### src/rtl/puf_eval_ctrl.sv
// Challenge sequencer for a single-bit arbiter PUF: walks seed+k challenges,
// waits for each to settle, majority-votes N_VOTE samples into resp_data[k].
`timescale 1ns/1ps
module puf_eval_ctrl #(
  parameter int N_CB   = 64,
  parameter int N_RESP = 32,
  parameter int SETTLE = 4,
  parameter int N_VOTE = 5
) (
  input  logic              clk,
  input  logic              rst_n,
  input  logic              start,
  input  logic [N_CB-1:0]   seed,
  output logic              busy,
  output logic [N_CB-1:0]   puf_challenge,
  input  logic              puf_response,
  output logic [N_RESP-1:0] resp_data,
  output logic              resp_valid,
  input  logic              resp_ready,
  output logic [2:0]        dbg_state
);

  // Result handshake: resp_data is offered while resp_valid=1 and is consumed
  // on any rising edge where resp_valid && resp_ready; resp_ready is ignored
  // otherwise, and start is only honoured in IDLE.

  typedef enum logic [2:0] {
    IDLE   = 3'd0,
    APPLY  = 3'd1,
    SAMPLE = 3'd2,
    COMMIT = 3'd3,
    DONE   = 3'd4
  } state_t;

  localparam int K_W = (N_RESP > 1) ? $clog2(N_RESP) : 1;
  localparam int S_W = (SETTLE > 1) ? $clog2(SETTLE) : 1;
  localparam int V_W = $clog2(N_VOTE + 1);

  localparam logic [K_W-1:0] K_LAST = K_W'(N_RESP - 1);
  localparam logic [S_W-1:0] S_LAST = S_W'(SETTLE - 1);
  localparam logic [V_W-1:0] V_LAST = V_W'(N_VOTE - 1);
  localparam logic [V_W-1:0] V_HALF = V_W'(N_VOTE / 2);

  state_t         state;
  state_t         state_nxt;
  logic [K_W-1:0] bit_idx;
  logic [S_W-1:0] settle_cnt;
  logic [V_W-1:0] vote_cnt;
  logic [V_W-1:0] ones_cnt;

  logic load_seed;
  logic settle_inc;
  logic vote_clr;
  logic sample_en;
  logic commit_bit;
  logic step_next;
  logic majority;

  assign majority   = (ones_cnt > V_HALF);
  assign busy       = (state != IDLE);
  assign resp_valid = (state == DONE);
  assign dbg_state  = state;

  always_comb begin
    state_nxt  = state;
    load_seed  = 1'b0;
    settle_inc = 1'b0;
    vote_clr   = 1'b0;
    sample_en  = 1'b0;
    commit_bit = 1'b0;
    step_next  = 1'b0;
    case (state)
      IDLE: begin
        if (start) begin
          load_seed = 1'b1;
          state_nxt = APPLY;
        end
      end
      APPLY: begin
        if (settle_cnt == S_LAST) begin
          vote_clr  = 1'b1;
          state_nxt = SAMPLE;
        end else begin
          settle_inc = 1'b1;
        end
      end
      SAMPLE: begin
        sample_en = 1'b1;
        if (vote_cnt == V_LAST) begin
          state_nxt = COMMIT;
        end
      end
      COMMIT: begin
        commit_bit = 1'b1;
        if (bit_idx == K_LAST) begin
          state_nxt = DONE;
        end else begin
          step_next = 1'b1;
          state_nxt = APPLY;
        end
      end
      DONE: begin
        if (resp_ready) begin
          state_nxt = IDLE;
        end
      end
      default: state_nxt = IDLE;
    endcase
  end

  always_ff @(posedge clk) begin
    if (!rst_n) begin
      state         <= IDLE;
      puf_challenge <= '0;
      resp_data     <= '0;
      bit_idx       <= '0;
      settle_cnt    <= '0;
      vote_cnt      <= '0;
      ones_cnt      <= '0;
    end else begin
      state <= state_nxt;
      if (load_seed) begin
        puf_challenge <= seed;
        resp_data     <= '0;
        bit_idx       <= '0;
        settle_cnt    <= '0;
      end
      if (settle_inc) begin
        settle_cnt <= settle_cnt + S_W'(1);
      end
      if (vote_clr) begin
        vote_cnt <= '0;
        ones_cnt <= '0;
      end
      if (sample_en) begin
        vote_cnt <= vote_cnt + V_W'(1);
        ones_cnt <= ones_cnt + V_W'(puf_response);
      end
      if (commit_bit) begin
        resp_data[bit_idx] <= majority;
      end
      // Challenge wraps naturally modulo 2^N_CB.
      if (step_next) begin
        bit_idx       <= bit_idx + K_W'(1);
        puf_challenge <= puf_challenge + N_CB'(1);
        settle_cnt    <= '0;
      end
    end
  end

endmodule

### config.mk
export PLATFORM = asap7
export DESIGN_NAME = puf_eval_ctrl
export DESIGN_NICKNAME = d
export VERILOG_FILES = /design/src/rtl/puf_eval_ctrl.sv
export SDC_FILE = /design/constraint.sdc
export NUM_CORES = 1
export LEC_CHECK = 0
export BUFFER_PORTS_ARGS = -buffer_cell BUFx4_ASAP7_75t_R
export CORE_MARGIN = 2.5
export CORE_UTILIZATION = 56
export CORNER = TC
export CTS_CLUSTER_DIAMETER = 50
export CTS_CLUSTER_SIZE = 14
export DETAILED_ROUTE_END_ITERATION = 8
export GPL_ROUTABILITY_DRIVEN = 0
export PLACE_DENSITY = 0.87
export SLEW_MARGIN = 25
export SYNTH_ARGS = -nofsm -noshare
export SYNTH_HDL_FRONTEND = slang
export SYNTH_SLANG_ARGS = --single-unit
### constraint.sdc
# times in ps, capacitances in fF
create_clock -name clk -period 444 [get_ports clk]
set_input_delay 22.2 -clock clk [delete_from_list [all_inputs] [get_ports clk]]
set_output_delay 22.2 -clock clk [all_outputs]
set_load 5 [all_outputs]
==> results.ini, run 1 <==
[synth]
syn_avg_cell_area_um2 = 0.118
synthDistinctLibCells = 31
synthCells = 867
synth_nets = 936
yosys.area.top_type = DFFHQNx1
async_flop_share_pct = 0
yosys_register_bits = 112
synth_ff_type = DFFHQNx1
synth_area_um2 = 102
synth_warnings = 1
yosysTopAreaCellShare_pct = 32.0
ys_seq_area_share_pct = 32.0
synth_top_cells_by_area = DFFHQNx1 32%, OA21x2 9.5%, AND3x1 6.3%

[power]
power_density_nw_per_um2 = 5440
peakVddDrop_mv = 2.03
power.leakage_uw = 0.119

[clocking]
path_clk_slew_ps = 38
htreeDepth = 3
clkLatencyLatePin_ps = 73
cts_buffer_depth = 2
postCtsSetupBuffers = 0
ctsResizeCount = 0
cts_root_buf = BUFx4
tritoncts = built
cts_sinks = 112
ctsHoldBuffers = 48
numCtsBuffers = 9

[timing]
maxSlewViolCount = 0
worst_pin_slew_ps = 217
finalSetupTns_ps = 0
timing.final.crit_share_pct = 87.0
rsz0062_at_grt = false
hold_viol = 0
layout_setup_ws_ps = 57.6
period_needed_ps = 386
finalClockSkew_ps = 7.94
max_freq_mhz = 2590
setup_viol = 0
slew_headroom_pct = 32.2

[route]
drtIter0Drc = 262
vias = 9283
drc = 0
postRouteWirelength_mm = 2.86
drt.antenna.violating_nets = 0
vias_per_cell = 8.04
dr.pass1.iters = 4
post_drt_wl_per_cell_um = 2.48

[worst_setup_path]
arrival_ps = 445
crit_type = reg -> reg
reg2regPathDepth = 6
end_kind = flip-flop
reg2reg_setup_slack_ps = 58
cp_max_fo = 10
crit_required_ps = 503
regToRegEndpoint = puf_challenge[46]
worst_setup_path_start_kind = flip-flop
r2r_start = puf_challenge[3]

[die]
dieWidth_um = 18.5
io_pins = 170
start_util_pct = 57.4
die_h_um = 18.5
die-area_um2 = 342
num_rows = 49
core_um2 = 178

[worst_hold_path]
hold_depth = 3
hold_path_startpoint = seed[55]
min_to = puf_challenge[55]
hold_path.class = in -> reg

[outcome]
status = finished clean

[final_layout]
fillers = 893
final_cell_mix = 178 x BUFx4, 128 x INVx1, 112 x DFFHQNx1
antennaDiodeCount = 0
layout.nets = 1120
layout_commonest_cell = BUFx4
drive_above_1_share_pct = 38.9
areaGrowthSynthToFinish_pct = 22.5

[grt]
gr-usage-all-layers_pct = 9.77
grt_pass1_wl_mm = 4.37
grt_overflow_total = 0
grt_pass1_vias = 8234
grt_max_degree = 58

[placement]
pre_cts_ws_ps = 63.8
port_buffers = 169
place_hpwl_mm = 2.13

[run]
drv_cap = 0

==> worst max path at each step <==
stage / from / end / depth (start not counted)
2_1_floorplan: puf_challenge[0] / puf_challenge[46] / 7
3_3_place_gp: puf_challenge[3] / puf_challenge[46] / 6
3_5_place_dp: puf_challenge[3] / puf_challenge[46] / 6
4_1_cts: puf_challenge[3] / puf_challenge[46] / 6
5_1_grt: puf_challenge[3] / puf_challenge[46] / 6
6_report: puf_challenge[3] / puf_challenge[46] / 6
==> synth_stat cells (all sizes together), types with 6 or more instances <==
master and n:
NOR2 28, XNOR2 7, AND4 14, OR2 14, OAI21 11, OR5 16, INV 129, NAND2 18
AO32 43, AOI21 6, OA211 19, AND2 19, BUF 63, OR4 53, OA21 95, DFFHQN 112
AO21 41, AND3 74, AOI211 37, OR3 55
==> power by group <==
group | internal [µW] | total [µW] | switching, µW
clock | 51.6 | 174 | 123
sequential | 316 | 337 | 21.5
combinational | 82.4 | 169 | 87.0
==> stage by stage <==
step / power, µW / cell area, µm² / instances / util [%] / hold WS [ps]
detailed placement: 511 / 119 / 1086 / 66.8 / 71.6
floorplan: 457 / 102 / 867 / - / 43.3
global route: 697 / 125 / 1154 / 70.3 / 0.0551
CTS: 680 / 125 / 1150 / 70.2 / 0.208
finish: 681 / 125 / 1154 / 70.3 / 4.37
global placement: 510 / 119 / 1086 / 66.8 / 71.1
==> kinds of logic after synthesis <==
family          count (synthesis)  synth area share [%]
compound gates                259                  29.5
flops                         112                  32.0
xor+xnor                        7                  1.10
buf+inv                       192                  10.1
simple gates                  297                  27.3
==> layout make-up <==
| class | count | area [µm²] | area share [%] |
|---|---|---|---|
| clock buffer | 9 | 0.919 | 0.734 |
| inverter | 129 | 5.66 | 4.52 |
| clock inverter | 7 | 1.56 | 1.25 |
| tap | 98 | 2.86 | 2.28 |
| multi-input combinational | 563 | 59.1 | 47.2 |
| sequential | 112 | 32.7 | 26.1 |
| timing repair buffer | 236 | 22.4 | 17.9 |
==> metal layers <==
metal | vias up | track usage (%) | routed length (µm)
M1 | 3507 | - | -
M2 | 4781 | 20.4 | 914
M3 | 870 | 18.9 | 1320
M4 | 125 | 5.00 | 481
M5 | 0 | 3.44 | 145
M6 | 0 | 0 | 0
M7 | - | 0 | 0
==> sequential cells by signal, indices dropped and copies added, names as in the netlist <==
signal / cells
bit_idx: 5
resp_data: 32
puf_challenge: 64
settle_cnt: 2
ones_cnt: 3
dbg_state: 3
vote_cnt: 3
==> worst max-delay path, cell delays in order (launching register included) <==
cell      delay, ps
DFFHQNx1         72
OR3x1            63
OR4x1            63
OR4x2            62
OR5x1            64
NOR3x1           20
OA31x2           28
Power figures use the tool's default switching activity.
==> inputs of run 2 (changes only) <==
- CORE_UTILIZATION: 56 -> 31
- PLACE_DENSITY: 0.87 -> 0.57
==> results.ini, run 2 (synthesis results as in run 1) <==
[outcome]
status = finished clean

[worst_setup_path]
startpoint = puf_challenge[3]
max_stage_delay_ps = 71
arrival_ps = 443
crit_type = reg -> reg
worst_setup_path_start_kind = flip-flop
end_kind = flip-flop
cp_slowest_cell = DFFHQNx1
r2r_start = puf_challenge[3]
reg2regPathDepth = 6
crit_required_ps = 502
path_buf_inv = 0
crit_chain = OR3x1, OR4x1, OR4x2, OR5x1, OAI21x1, AO32x2
reg2reg_setup_slack_ps = 59
cp_max_fo = 10
crit_family = simple AND/OR/NAND/NOR gates
regToRegEndpoint = puf_challenge[62]

[placement]
placed_area_um2 = 120
place_hpwl_mm = 2.46
pre_cts_ws_ps = 63.9
port_buffers = 169

[final_layout]
layout.nets = 1126
regMostFlops = puf_challenge
areaGrowthSynthToFinish_pct = 24.0
largest_register_ff_count = 64
top_regs = puf_challenge: 64 flops, resp_data: 32 flops, bit_idx: 5 flops
final_core_utilization_pct = 39.3
final_cell_mix = 178 x BUFx4, 128 x INVx1, 112 x DFFHQNx1
fillers = 1617
drive_above_1_share_pct = 39.3
design_area_um2 = 127
layout_commonest_cell = BUFx4
antennaDiodeCount = 0

[power]
pwr-share-comb_pct = 25.3
clockPowerShare_pct = 25.1
p_switching_uw = 232
power_switching_share_pct = 34.0
power.leakage_uw = 0.120
p_int_uw = 449
p_seq_share_pct = 49.6
peakVddDrop_mv = 1.62
power_density_nw_per_um2 = 5370

[timing]
max_freq_mhz = 2600
maxSlewViolCount = 0
finalClockSkew_ps = 7.62
hold_viol = 0
rsz0062_at_grt = false
setup_viol = 0
timing.final.crit_share_pct = 86.7
slew_headroom_pct = 54.9
worst_pin_slew_ps = 144
layout_setup_ws_ps = 59.2
finalSetupTns_ps = 0
period_needed_ps = 385

[clocking]
cts_sinks = 112
tritoncts = built
numCtsBuffers = 9
postCtsSetupBuffers = 0
cts_root_buf = BUFx4
cts_buffer_depth = 2
clkLatencyLatePin_ps = 74
htreeDepth = 3
ctsResizeCount = 0
path_clk_slew_ps = 37
ctsHoldBuffers = 52

[worst_hold_path]
hold_path_startpoint = seed[46]
hold_depth = 3
hold_path.class = in -> reg
min_to = puf_challenge[46]

[grt]
grt_pass1_wl_mm = 4.77
use_m3_pct = 13.2
gr-usage-all-layers_pct = 7.08
grt_max_degree = 66
grt_overflow_total = 0
grt_pass1_vias = 8025
top_usage_layer = M2
use_m2_pct = 15.6
m4_usage_pct = 3.92

[die]
dieWidth_um = 23.1
core_um2 = 322
die_h_um = 23.1
io_pins = 170
num_rows = 66
die-area_um2 = 536
start_util_pct = 31.7

[route]
drt.antenna.violating_nets = 0
post_drt_wl_per_cell_um = 2.72
dr.pass1.iters = 4
drtIter0Drc = 214
vias = 9036
postRouteWirelength_mm = 3.24
drc = 0
vias_per_cell = 7.57

[run]
drv_cap = 0

## run 2: changes by cell type in the layout (fill, tap and decap cells not counted)
cell          change
CKINVDCx11        -1
INVx6             +2
CKINVDCx5p33      +1
BUFx2             +4
BUFx6f            +2
INVx5             -1
INVx8             -1
## run 2: final cells by class
class | instances | area (µm²) | share of cell area [%]
Inverter | 129 | 5.66 | 4.47
Multi-Input combinational cell | 563 | 59.1 | 46.7
Timing Repair Buffer | 242 | 22.9 | 18.1
Sequential cell | 112 | 32.7 | 25.8
Clock inverter | 7 | 1.49 | 1.17
Tap cell | 132 | 3.85 | 3.04
Clock buffer | 9 | 0.919 | 0.725
## run 2: worst max path at each step
stage | endpoint | slack [ps] | depth (start not counted)
after floorplan | puf_challenge[46] | 82 | 7
after global placement | puf_challenge[46] | 68 | 6
after detailed placement | puf_challenge[46] | 64 | 6
after CTS | puf_challenge[46] | 63 | 6
after global routing | puf_challenge[62] | 49 | 6
final | puf_challenge[62] | 59 | 6
## run 2: tightest hold or removal path, delay by kind of cell
kind            cells  cell delay (ps)
compound gates      2               51
buf+inv             1               22
## run 2: power groups by stage
stage          clock [µW]  combinational, µW  sequential (µW)
2_1_floorplan           0                111              346
3_3_place_gp            0                165              350
3_5_place_dp            0                165              350
4_1_cts               174                173              337
5_1_grt               182                180              339
6_report              171                172              337
## run 2: stage by stage
stage | hold slack (ps) | cells | power, µW
6_report | 4.52 | 1194 | 680
5_1_grt | 1.53 | 1194 | 700
4_1_cts | 0.201 | 1190 | 684
3_5_place_dp | 72.3 | 1122 | 515
3_3_place_gp | 72.0 | 1122 | 515
2_1_floorplan | 43.3 | 867 | 457
## run 2: metal layers
metal	up-vias	wire length, µm
M1	3519	-
M2	4891	1260
M3	531	1460
M4	93	394
M5	2	121
M6	0	3
M7	-	0
==> inputs of run 3 (changes only) <==
- CELL_PAD_IN_SITES_DETAIL_PLACEMENT: default -> 1
- CELL_PAD_IN_SITES_GLOBAL_PLACEMENT: default -> 2
- PLACE_DENSITY: 0.57 -> 0.8
==> results.ini, run 3 (synthesis results as in run 1) <==
[outcome]
status = finished clean

[route]
drt.antenna.violating_nets = 0
drc = 0
postRouteWirelength_mm = 3.39
drtIter0Drc = 140
dr.pass1.iters = 4
vias_per_cell = 7.67
post_drt_wl_per_cell_um = 2.84
vias = 9138

[worst_setup_path]
end_kind = flip-flop
crit_chain = OR3x1, OR4x1, OR4x2, OR5x1, NOR3x1, OA31x2
cp_max_fo = 10
crit_required_ps = 503
arrival_ps = 449
crit_type = reg -> reg
worst_setup_path_start_kind = flip-flop
cp_slowest_cell = DFFHQNx1
max_stage_delay_ps = 72

[timing]
finalClockSkew_ps = 6.59
setup_viol = 0
worst_pin_slew_ps = 184
finalSetupTns_ps = 0
timing.final.crit_share_pct = 87.8
hold_viol = 0
hold_ws_ps = 2.68
slew_headroom_pct = 42.5
rsz0062_at_grt = false
maxSlewViolCount = 0
max_freq_mhz = 2570
period_needed_ps = 390

[placement]
place_hpwl_mm = 2.55
placed_area_um2 = 120
port_buffers = 169

[power]
power.total_uw = 686
power.leakage_uw = 0.120
power_density_nw_per_um2 = 5420
peakVddDrop_mv = 1.55

[die]
num_rows = 66
dieWidth_um = 23.1
core_um2 = 322
die_h_um = 23.1
die-area_um2 = 536
io_pins = 170
start_util_pct = 31.7

[final_layout]
top_regs = puf_challenge: 64 flops, resp_data: 32 flops, bit_idx: 5 flops
largest_register_ff_count = 64
layout.nets = 1124
drive_above_1_share_pct = 39.2
final_cell_mix = 178 x BUFx4, 128 x INVx1, 112 x DFFHQNx1
design_area_um2 = 127
layout_commonest_cell = BUFx4
fillers = 2042
regMostFlops = puf_challenge
areaGrowthSynthToFinish_pct = 23.9
antennaDiodeCount = 0

[grt]
gr-usage-all-layers_pct = 7.40
grt_pass1_vias = 8430
grt_overflow_total = 0
grt_max_degree = 62
grt_pass1_wl_mm = 5.00

[clocking]
cts_root_buf = BUFx4
path_clk_slew_ps = 38
clkLatencyLatePin_ps = 73
cts_sinks = 112
postCtsSetupBuffers = 0
htreeDepth = 3
tritoncts = built
numCtsBuffers = 9
cts_buffer_depth = 2

[worst_hold_path]
hold_path.class = in -> reg

[run]
drv_cap = 0

## run 3: repair_timing
| item | CTS | global route |
|---|---|---|
| hold buffers | 50 | 5 |
| endpoints found under the hold margin | 51 | 5 |
| resized for setup | 0 | 0 |
## run 3: critical path: cells and delay by family (launching register included)
kind / cells / cell delay, ps
AO/OA/AOI/OAI: 1 / 28
AND/OR/NAND/NOR: 5 / 272
flip-flops: 1 / 72
## run 3: metal layers
metal	part of all wire [%]	routed length, µm	up-vias	track usage (%)
M7	0	0	-	0
M6	0	0	0	0
M5	3.5	120	0	1.96
M4	11	372	88	3.73
M3	46	1540	476	14.0
M2	40	1350	5059	16.3
M1	-	-	3515	-
## run 3: power breakdown
group	switching (µW)	total, µW	internal [µW]	leakage (µW)
combinational	89.3	172	83.0	0.0931
sequential	21.4	337	316	0.0249
clock	125	176	51.1	0.00237
## run 3: cell type report
class	instances	area (µm²)	share of cell area (%)
clock buffers	9	0.919	0.726
flip-flops and latches	112	32.7	25.8
well taps	132	3.85	3.04
clock inverters	7	1.46	1.15
repair buffers	240	22.9	18.1
multi-input cells	563	59.1	46.7
inverters	129	5.66	4.47
## run 3: final timing paths
kind,endpoint,from,slack (ps),depth (start not counted)
setup / recovery,puf_challenge[46],puf_challenge[3],54,6
hold / removal,puf_challenge[49],seed[49],3,4
setup reg to reg,puf_challenge[46],puf_challenge[3],54,6
hold reg to reg,vote_cnt[2],vote_cnt[2],70,2
## run 3: stage by stage
step                      cells  util (%)  setup slack, ps
after floorplan             867         -             81.8
after global placement     1119      37.2             66.1
after detailed placement   1119      37.2             60.7
after CTS                  1185      39.1             58.1
after global routing       1192      39.3             45.7
final                      1192      39.3             54.1
